$ cat src/rtl/freq_meter.sv
// freq_meter: measures period and on-time (in clk cycles) of a slow divided clock.
// Revision 1.0 - initial release
`timescale 1ns/1ps
`default_nettype none

module freq_meter #(
  parameter int POLARITE = 0,
  parameter int BUS_SIZE = 8,
  parameter int TIMEOUT  = 255
) (
  input  logic                Clk,
  input  logic                Rst,
  input  logic                Enable,
  input  logic                SigIn,
  output logic [BUS_SIZE-1:0] Period,
  output logic [BUS_SIZE-1:0] OnTime,
  output logic                Valid,
  output logic                Stuck
);

  localparam logic                c_POL     = (POLARITE != 0);
  localparam logic [BUS_SIZE-1:0] c_TIMEOUT = BUS_SIZE'(TIMEOUT);
  localparam logic [BUS_SIZE-1:0] c_ONE     = BUS_SIZE'(1);

  typedef enum logic [0:0] {
    ST_IDLE = 1'b0,
    ST_MEAS = 1'b1
  } state_t;

  state_t              r_state;
  logic                r_s1;
  logic                r_s2;
  logic                r_s3;
  logic [BUS_SIZE-1:0] r_per_cnt;
  logic [BUS_SIZE-1:0] r_on_cnt;
  logic [BUS_SIZE-1:0] r_period;
  logic [BUS_SIZE-1:0] r_on_time;
  logic                r_valid;
  logic                r_stuck;
  logic                w_edge;
  logic                w_on;

  // r_s1 is the metastability stage; only r_s2/r_s3 feed decisions.
  assign w_on   = (r_s2 == c_POL);
  assign w_edge = w_on && (r_s3 != c_POL);

  always_ff @(posedge Clk) begin
    if (Rst) begin
      r_s1      <= ~c_POL;
      r_s2      <= ~c_POL;
      r_s3      <= ~c_POL;
      r_state   <= ST_IDLE;
      r_per_cnt <= '0;
      r_on_cnt  <= '0;
      r_period  <= '0;
      r_on_time <= '0;
      r_valid   <= 1'b0;
      r_stuck   <= 1'b0;
    end else begin
      r_s1    <= SigIn;
      r_s2    <= r_s1;
      r_s3    <= r_s2;
      r_valid <= 1'b0;
      if (!Enable) begin
        r_state <= ST_IDLE;
      end else begin
        case (r_state)
          ST_IDLE: begin
            // First edge only opens a window; nothing to publish yet.
            if (w_edge) begin
              r_state   <= ST_MEAS;
              r_per_cnt <= c_ONE;
              r_on_cnt  <= c_ONE;
            end
          end
          ST_MEAS: begin
            if (w_edge) begin
              r_period  <= r_per_cnt;
              r_on_time <= r_on_cnt;
              r_valid   <= 1'b1;
              r_stuck   <= 1'b0;
              r_per_cnt <= c_ONE;
              r_on_cnt  <= c_ONE;
            end else if (r_per_cnt == c_TIMEOUT) begin
              r_stuck <= 1'b1;
              r_state <= ST_IDLE;
            end else begin
              r_per_cnt <= r_per_cnt + c_ONE;
              if (w_on) begin
                r_on_cnt <= r_on_cnt + c_ONE;
              end
            end
          end
          default: r_state <= ST_IDLE;
        endcase
      end
    end
  end

  assign Period = r_period;
  assign OnTime = r_on_time;
  assign Valid  = r_valid;
  assign Stuck  = r_stuck;

endmodule

`default_nettype wire

$ cat config.mk
export PLATFORM = ihp-sg13g2
export DESIGN_NAME = freq_meter
export DESIGN_NICKNAME = d
export VERILOG_FILES = /design/src/rtl/freq_meter.sv
export SDC_FILE = /design/constraint.sdc
export NUM_CORES = 1
export LEC_CHECK = 0
export ABC_AREA = 1
export ABC_CLOCK_PERIOD_IN_PS = 1700
export BUFFER_PORTS_ARGS = -buffer_cell sg13g2_buf_2
export CAP_MARGIN = 20
export CORE_ASPECT_RATIO = 1.4
export CORE_UTILIZATION = 40
export DETAILED_ROUTE_END_ITERATION = 10
export SETUP_SLACK_MARGIN = 0.02
export SLEW_MARGIN = 30
export SYNTH_ARGS = -nofsm -noshare
export SYNTH_HDL_FRONTEND = slang
export SYNTH_SLANG_ARGS = --single-unit
$ cat constraint.sdc
create_clock -name Clk -period 1.7 [get_ports Clk]
set_input_delay 0.51 -clock Clk [delete_from_list [all_inputs] [get_ports Clk]]
set_output_delay 0.51 -clock Clk [all_outputs]
set_load 0.01 [all_outputs]
==> results of run 1 <==
==> per-layer routing <==
layer   track usage [%]  vias up  part of all wire [%]
Metal1                -      807                     -
Metal2             13.8      580                    57
Metal3             6.73       26                    40
Metal4                0        0                   3.1
Metal5                0        -                     0
==> cell type report <==
cell class,instances,area (sq um),share of cell area (%)
clock buffer,9,131,3.38
multi-input combinational,132,1120,29.1
sequential,38,1860,48.2
inverter,37,201,5.21
timing repair buffer,30,259,6.71
clock inverter,2,10.9,0.282
tie,38,276,7.14
==> worst max-delay path by stage <==
stage                                         start                  endpoint  depth (start not counted)
after floorplan                              Enable    OnTime[7]$_SDFFE_PP0P_                          7
after global placement                       Enable    OnTime[7]$_SDFFE_PP0P_                          8
after detailed placement                     Enable    OnTime[1]$_SDFFE_PP0P_                          8
after CTS                 r_per_cnt[1]$_SDFFE_PP0P_  r_on_cnt[6]$_SDFFE_PP0P_                          9
after global routing      r_per_cnt[1]$_SDFFE_PP0P_  r_on_cnt[6]$_SDFFE_PP0P_                          9
final                     r_per_cnt[1]$_SDFFE_PP0P_  r_on_cnt[6]$_SDFFE_PP0P_                          9
==> logic make-up after synthesis <==
family,Yosys count
AO/OA/AOI/OAI,41
buffers and inverters,41
flip-flops,38
other,1
AND/OR/NAND/NOR,91
==> cell usage in the layout (no fill, tap or decap) <==
master    synthesis  routed
nand2b_1         10      10
tiehi             1      38
dfrbpq_1         38      38
inv_1            37      39
and2_1            1       1
o21ai_1          19      19
nand2_1          45      45
nand2_2           4       4
a22oi_1           1       1
buf_4             0       9
nor2_1           11      11
buf_2             0      23
nand3_1           9       9
buf_1             3       7
nor2b_1           2       2
nor3_2            2       2
nand4_1           2       2
a21oi_1          21      21
nor2_2            1       1
nor3_1            4       4
==> sequential cells by signal (all words and copies together), names as in the netlist <==
name / flops
OnTime: 8
Period: 8
Stuck: 1
Valid: 1
r_on_cnt: 8
r_per_cnt: 8
r_s1: 1
r_s2: 1
r_s3: 1
r_state: 1
==> per-stage QoR <==
stage	total power, uW	utilization (%)	instance area, sq um	worst slack, ns
after global placement	1260	48.4	3720	0.307
after CTS	1660	50.2	3860	0.387
after global routing	1700	50.2	3860	0.195
after floorplan	1250	-	3510	0.481
after detailed placement	1260	48.4	3720	0.271
final	1650	50.2	3860	0.392
==> power by group <==
part | switching, uW | internal (uW) | total (uW)
registers | 3.22 | 1210 | 1210
clock network | 199 | 197 | 396
logic | 30.9 | 9.77 | 40.7
total | 233 | 1410 | 1650
==> results.sh, run 1 <==
export IMPL_cts_sinks=38
export IMPL_fmax_mhz=765
export IMPL_rrSetupSlack_ns=0.39
export IMPL_critPathTopFamily="simple AND/OR/NAND/NOR gates"
export IMPL_viasPerCell=4.94
export IMPL_max_stage_delay_ns=0.22
export IMPL_ant_nets=0
export IMPL_reg2reg_depth=9
export IMPL_antenna_found_initial=0
export IMPL_synth_area_sq_um=3240
export IMPL_whs_endpoint="r_s2$_SDFF_PP1_"
export IMPL_synthFlopType="dfrbpq_1"
export IMPL_gp_congestion=0.452
export IMPL_drv_slew=0
export IMPL_wl_per_cell_um=17.1
export IMPL_cts_buffers=9
export IMPL_drt_pass1_iter_count=4
export IMPL_fillers=479
export IMPL_postCtsResizedCells=0
export IMPL_critPathLaunchType="flop"
export IMPL_drt_iter0_markers=73
export IMPL_grt_setup_unrepaired="no"
export IMPL_synth_cells=212
export IMPL_synth_simple_area_share_pct=23.2
export IMPL_area_growth_pct=19.3
export IMPL_hp_class="flop to flop"
export IMPL_drc_errors=0
export IMPL_cap_viol_max_count=0
export IMPL_synth_cell_types=19
export IMPL_routed_wl_um=4900
export IMPL_critPathSlowestCell="dfrbpq_1"
export IMPL_crit_arrival_ns=1.41
export IMPL_dr_wl_metal4_um=153
export IMPL_period_share_pct=76.9
export IMPL_r2r_end="r_on_cnt[6]$_SDFFE_PP0P_"
export IMPL_cts_tree="done"
export IMPL_track_usage_pct=4.89
export IMPL_period_minus_slack_ns=1.31
export IMPL_cp_cell_sequence="nand2_2 > nor3_2 > nand4_1 > nand2_2 > nand2_2 > nand2_2 > buf_1 > nand2_1 > a21oi_1"
export IMPL_taps=0
export IMPL_finalClockSkew_ns=0.00575
export IMPL_crit_type="flop to flop"
export IMPL_r2r_start="r_per_cnt[1]$_SDFFE_PP0P_"
export IMPL_clk_pin_slew_ns=0.04
export IMPL_synthXorXnorAreaFrac_pct=0
export IMPL_initial_core_util_pct=42.1
export IMPL_synthTopCellsByArea="dfrbpq_1 57%, nand2_1 10%, inv_1 6.2%"
export IMPL_clockBufferDepth=2
export IMPL_dieHeight_um=141
export IMPL_die_area_sq_um=15700
export IMPL_synth_warnings=1
export IMPL_synth_comb_area_leader="simple AND/OR/NAND/NOR gates"
export IMPL_synth_compound_area_share_pct=11.5
export IMPL_ir_drop_uv=4780
export IMPL_post_synth_mux_area_share_pct=0
export IMPL_ys_top_cells_by_count="45 x nand2_1, 38 x dfrbpq_1, 37 x inv_1"
export IMPL_yosysMostFrequentCell="nand2_1"
export IMPL_fin_tns_setup_ns=0
export IMPL_h_tree_depth=3
export IMPL_grt_pass1_wl_um=8240
export IMPL_wl_metal2_um=2800
export IMPL_antenna_cells=0
export IMPL_portBuffers=21
export IMPL_ys_seq_elements=38
export IMPL_layout_nets=290
export IMPL_ios=22
export IMPL_status="complete, no violations"
export IMPL_drv_fanout=0
export IMPL_core_sq_um=7690
export IMPL_min_path_cells=1
export IMPL_wl_metal3_um=1950
export IMPL_tightest_slew_ns=0.257
export IMPL_dpl_hpwl_um=3730
export IMPL_seq_area_frac_synth_pct=57.4
export IMPL_hold_slack_ns=0.269
export IMPL_yosys_area_top_type_share_pct=57.4
export IMPL_num_vias=1413
export IMPL_rows=27
export IMPL_leakage_uw=0.246
export IMPL_hold_viol=0
export IMPL_grt_max_degree=9
export IMPL_cts_root_buf="buf_4"
export IMPL_slew_headroom_pct=89.7
export IMPL_crit_buf_inv=1
export IMPL_holdBufCountCts=0
export IMPL_synth_top_area_cell="dfrbpq_1"
export IMPL_setup_viol=0
export IMPL_dp_cells=275
export IMPL_p_per_area_nw_per_um2=426
export IMPL_path_common_cell="nand2_2"
export IMPL_die_x_um=111
export IMPL_gr_total_overflow=0
export IMPL_syn_avg_cell_area_sq_um=15.3
export IMPL_grt_pass1_vias=1385
export IMPL_postCtsSetupBuffers=0
export IMPL_end_kind="flop"
export IMPL_drive_gt1_share_pct=13.6
export IMPL_final_cells=286
export IMPL_crit_fanout=5
export IMPL_critical_path_required_ns=1.80
export IMPL_clkLatencyLatePin_ns=0.23
export IMPL_hold_start="r_s1$_SDFF_PP1_"
Power figures use the tool's default switching activity.
==> inputs of run 2 (changes only) <==
Settings changed: ABC_CLOCK_PERIOD_IN_PS 1700 to 1100.
Clock period 1.7 ns to 1.1 ns, I/O delays scaled along.
==> run 2 against run 1 <==
Net effect:
- the flow now finishes with violations (setup timing)
- routed wire length up 15%
- via count up 9.3%
- clock skew up 0.0020 ns
- clock-buffer cell count unchanged
- critical endpoint is now r_per_cnt[5]$_SDFFE_PP0P_
- sequential share of layout area down 4.3 points
- fmax up 18%
- global-route usage up 0.41 points
==> results.sh, run 2 (synthesis gave the netlist of run 1 again) <==
export IMPL_hold_viol=0
export IMPL_hp_class="primary input to flop"
export IMPL_status="finished with violations"
export IMPL_end_kind="flop"
export IMPL_finalClockSkew_ns=0.00777
export IMPL_cts_sinks=38
export IMPL_antenna_found_initial=0
export IMPL_clk_pin_slew_ns=0.04
export IMPL_p_per_area_nw_per_um2=606
export IMPL_drc_errors=0
export IMPL_fin_util_pct=55.2
export IMPL_ios=22
export IMPL_slew_headroom_pct=91.5
export IMPL_dr_wl_metal4_um=110
export IMPL_die_x_um=111
export IMPL_wl_per_cell_um=17.9
export IMPL_clkLatencyLatePin_ns=0.23
export IMPL_core_sq_um=7690
export IMPL_final_critical_path_setup_slack_ns=-0.00508
export IMPL_initial_core_util_pct=42.1
export IMPL_drv_slew=0
export IMPL_drive_gt1_share_pct=22.2
export IMPL_gr_total_overflow=0
export IMPL_wl_metal3_um=2060
export IMPL_period_share_pct=100
export IMPL_layout_nets=319
export IMPL_track_usage_pct=5.30
export IMPL_drv_fanout=0
export IMPL_violations="setup timing"
export IMPL_grt_setup_unrepaired="yes"
export IMPL_h_tree_depth=3
export IMPL_viasPerCell=4.90
export IMPL_grt_pass1_wl_um=8860
export IMPL_fillers=455
export IMPL_drt_pass1_iter_count=4
export IMPL_layout_commonest_cell="tiehi"
export IMPL_cap_viol_max_count=0
export IMPL_grt_max_degree=9
export IMPL_dp_slack_ns=-0.0498
export IMPL_clockBufferDepth=2
export IMPL_ir_drop_uv=9910
export IMPL_critical_path_required_ns=1.20
export IMPL_layout_common_cells="38 x tiehi, 37 x dfrbpq_1, 37 x inv_1"
export IMPL_num_vias=1544
export IMPL_crit_arrival_ns=1.21
export IMPL_tightest_slew_ns=0.214
export IMPL_crit_fanout=6
export IMPL_area_growth_pct=31.0
export IMPL_crit_type="flop to flop"
export IMPL_setup_viol=2
export IMPL_die_area_sq_um=15700
export IMPL_cts_buffers=9
export IMPL_taps=0
export IMPL_fmax_mhz=905
export IMPL_dpl_hpwl_um=4070
export IMPL_holdBufCountCts=0
export IMPL_cts_root_buf="buf_4"
export IMPL_antenna_cells=0
export IMPL_drt_iter0_markers=111
export IMPL_portBuffers=21
export IMPL_routed_wl_um=5630
export IMPL_grt_pass1_vias=1498
export IMPL_cts_tree="done"
export IMPL_critPathLaunchType="flop"
export IMPL_dieHeight_um=141
export IMPL_period_minus_slack_ns=1.11
export IMPL_leakage_uw=0.231
export IMPL_hold_slack_ns=0.262
export IMPL_ant_nets=0
export IMPL_rows=27
export IMPL_wl_metal2_um=3460
export IMPL_gp_congestion=0.452
-- run 2: final cells by class --
cell class,instances,area (sq um),area share [%]
clock inverters,2,10.9,0.256
multi-input cells,132,1200,28.4
repair buffers,59,552,13.0
clock buffers,9,131,3.08
flip-flops and latches,38,1860,43.9
inverters,37,209,4.91
tie cells,38,276,6.50
-- run 2: through the flow --
step	setup TNS (ns)	power, uW	area, sq um	instances
after CTS	0	2580	4120	312
after detailed placement	-0.436	1970	3940	297
after global placement	-0.176	1970	3940	297
after global routing	-1.72	2670	4250	315
final	-0.00565	2570	4250	315
after floorplan	0	1940	3510	249
-- run 2: critical path, stage by stage (launching register included) --
cell	delay, ns
dfrbpq_2	0.19
nand2_2	0.06
nor3_2	0.12
nand4_1	0.18
nand2_2	0.07
nand2_2	0.09
buf_4	0.10
inv_4	0.04
a22oi_1	0.07
nor2_1	0.07
-- run 2: what timing repair did --
action | 4_1_cts | 5_1_grt
setup buffers | 4 | 5
setup endpoints to repair | 3 | 20
gates resized for setup | 4 | 24
hold endpoints to repair | 0 | 0
pin swaps | 3 | 9
-- run 2: final timing paths --
kind | start | end | slack (ns) | cells past startpoint
worst max-delay path | r_per_cnt[1]$_SDFFE_PP0P_ | r_per_cnt[5]$_SDFFE_PP0P_ | -0.005 | 9
worst min register to register | r_s1$_SDFF_PP1_ | r_s2$_SDFF_PP1_ | 0.27 | 1
worst min-delay path | SigIn | r_s1$_SDFF_PP1_ | 0.26 | 2
worst max register to register | r_per_cnt[1]$_SDFFE_PP0P_ | r_per_cnt[5]$_SDFFE_PP0P_ | -0.005 | 9
-- run 2: where the power goes --
part / total [uW] / switching (uW) / internal, uW
Clock: 617 / 311 / 305
Combinational: 85.5 / 57.9 / 27.5
Sequential: 1870 / 2.82 / 1870
-- run 2: layer usage --
layer / share of wire, % / global-route usage (%)
Metal4: 2.0 / 0
Metal5: 0 / 0
Metal2: 61 / 15.7
Metal3: 37 / 6.73
==> inputs of run 3 (changes only) <==
Settings changed: SKIP_LAST_GASP from default to 1.
==> run 3 against run 2 <==
Net effect:
- the run still ends with setup timing unresolved
- via count is 0.97% lower
- register-to-register slack got worse by 0.04 ns
- sequential cell count stayed put
- clock skew fell by 0.00087 ns
- clock power is essentially flat
- critical path type unchanged
- largest cell class unchanged
==> results.sh, run 3 (synthesis gave the netlist of run 1 again) <==
export IMPL_holdBufCountCts=0
export IMPL_stdcell_area_sq_um=4210
export IMPL_ant_nets=0
export IMPL_ir_drop_uv=10100
export IMPL_hold_viol=0
export IMPL_hold_slack_ns=0.261
export IMPL_initial_core_util_pct=42.1
export IMPL_cts_buffers=9
export IMPL_crit_arrival_ns=1.24
export IMPL_die_x_um=111
export IMPL_period_share_pct=104
export IMPL_grt_setup_unrepaired="yes"
export IMPL_crit_type="flop to flop"
export IMPL_portBuffers=21
export IMPL_grt_pass1_wl_um=8860
export IMPL_wl_per_cell_um=17.8
export IMPL_grt_pass1_vias=1498
export IMPL_status="finished with violations"
export IMPL_viasPerCell=4.87
export IMPL_whs_endpoint="r_s1$_SDFF_PP1_"
export IMPL_dp_slack_ns=-0.0498
export IMPL_fillers=462
export IMPL_h_tree_depth=3
export IMPL_ios=22
export IMPL_slew_headroom_pct=92.1
export IMPL_cap_viol_max_count=0
export IMPL_drc_errors=0
export IMPL_path_common_cell="nand2_2"
export IMPL_reg2reg_depth=9
export IMPL_final_critical_path_setup_slack_ns=-0.0471
export IMPL_end_kind="flop"
export IMPL_finalClockSkew_ns=0.00690
export IMPL_crit_fanout=6
export IMPL_gr_total_overflow=0
export IMPL_layout_common_cells="38 x tiehi, 38 x inv_1, 37 x dfrbpq_1, 37 x nand2_1, 28 x buf_1"
export IMPL_drive_gt1_share_pct=20.1
export IMPL_cts_root_buf="buf_4"
export IMPL_clkLatencyLatePin_ns=0.23
export IMPL_tightest_slew_ns=0.197
export IMPL_antenna_found_initial=0
export IMPL_drt_iter0_markers=111
export IMPL_cts_sinks=38
export IMPL_drv_slew=0
export IMPL_fmax_mhz=872
export IMPL_routed_wl_um=5590
export IMPL_crit_buf_inv=2
export IMPL_setup_viol=11
export IMPL_min_path_cells=2
export IMPL_cp_cell_sequence="nand2_2 > nor3_2 > nand4_1 > nand2_2 > nand2_2 > buf_4 > inv_4 > nor2_2 > nor3_1"
export IMPL_placed_cell_area_sq_um=3940
export IMPL_track_usage_pct=5.30
export IMPL_dieHeight_um=141
export IMPL_drt_pass1_iter_count=4
export IMPL_critical_path_required_ns=1.19
export IMPL_p_per_area_nw_per_um2=610
export IMPL_die_area_sq_um=15700
export IMPL_rrSetupSlack_ns=-0.05
export IMPL_period_minus_slack_ns=1.15
export IMPL_cts_tree="done"
export IMPL_r2r_end="r_per_cnt[4]$_SDFFE_PP0P_"
export IMPL_critPathLaunchType="flop"
export IMPL_area_growth_pct=30.1
export IMPL_max_stage_delay_ns=0.19
export IMPL_hold_start="SigIn"
export IMPL_violations="setup timing"
export IMPL_antenna_cells=0
export IMPL_clk_pin_slew_ns=0.05
export IMPL_layout_nets=318
export IMPL_drv_fanout=0
export IMPL_dpl_hpwl_um=4070
export IMPL_core_sq_um=7690
export IMPL_hp_class="primary input to flop"
export IMPL_grt_max_degree=9
export IMPL_gp_congestion=0.452
export IMPL_taps=0
export IMPL_clockBufferDepth=2
export IMPL_num_vias=1529
export IMPL_rows=27
export IMPL_critPathTopFamily="simple AND/OR/NAND/NOR gates"
export IMPL_leakage_uw=0.231
export IMPL_r2r_start="r_per_cnt[1]$_SDFFE_PP0P_"
export IMPL_critPathSlowestCell="dfrbpq_2"
-- run 3: worst max-delay path by stage --
stage	from	end	depth (start not counted)
5_1_grt	r_per_cnt[0]$_SDFFE_PP0P_	r_per_cnt[4]$_SDFFE_PP0P_	9
3_3_place_gp	Enable	Period[7]$_SDFFE_PP0P_	8
2_1_floorplan	r_per_cnt[1]$_SDFFE_PP0P_	r_on_cnt[1]$_SDFFE_PP0P_	9
6_report	r_per_cnt[1]$_SDFFE_PP0P_	r_per_cnt[4]$_SDFFE_PP0P_	9
4_1_cts	r_per_cnt[2]$_SDFFE_PP0P_	r_on_cnt[6]$_SDFFE_PP0P_	9
3_5_place_dp	Enable	OnTime[3]$_SDFFE_PP0P_	8
-- run 3: cell type report --
type	instances	area, sq um	area share (%)
sequential	38	1860	44.2
multi-input combinational	132	1190	28.2
timing repair buffer	58	539	12.8
tie	38	276	6.54
inverter	37	207	4.91
clock buffer	9	131	3.10
clock inverter	2	10.9	0.258
-- run 3: power breakdown --
part | internal [uW] | total, uW | switching (uW)
Combinational | 27.5 | 84.8 | 57.2
Sequential | 1870 | 1870 | 2.81
Clock | 305 | 616 | 311
-- run 3: timing repair --
item	in CTS	in global routing
setup buffers	4	6
gates resized for setup	1	20
endpoints found under the setup margin	3	20
pin swaps	0	10
-- run 3: per-stage QoR --
stage	total power [uW]	utilization [%]	std cells	setup TNS [ns]
after floorplan	1940	-	249	0
after global routing	2670	54.8	314	-1.83
final	2570	54.8	314	-0.135
after detailed placement	1970	51.2	297	-0.436
after global placement	1970	51.2	297	-0.176
after CTS	2580	53.4	312	-0.00444
-- run 3: layer usage --
layer / share of wire [%] / GRT usage [%] / vias to the layer above / routed length, um
Metal5: 0 / 0 / - / 0
Metal4: 2.3 / 0 / 0 / 131
Metal1: - / - / 865 / -
Metal2: 61 / 15.7 / 635 / 3400
Metal3: 37 / 6.73 / 29 / 2060
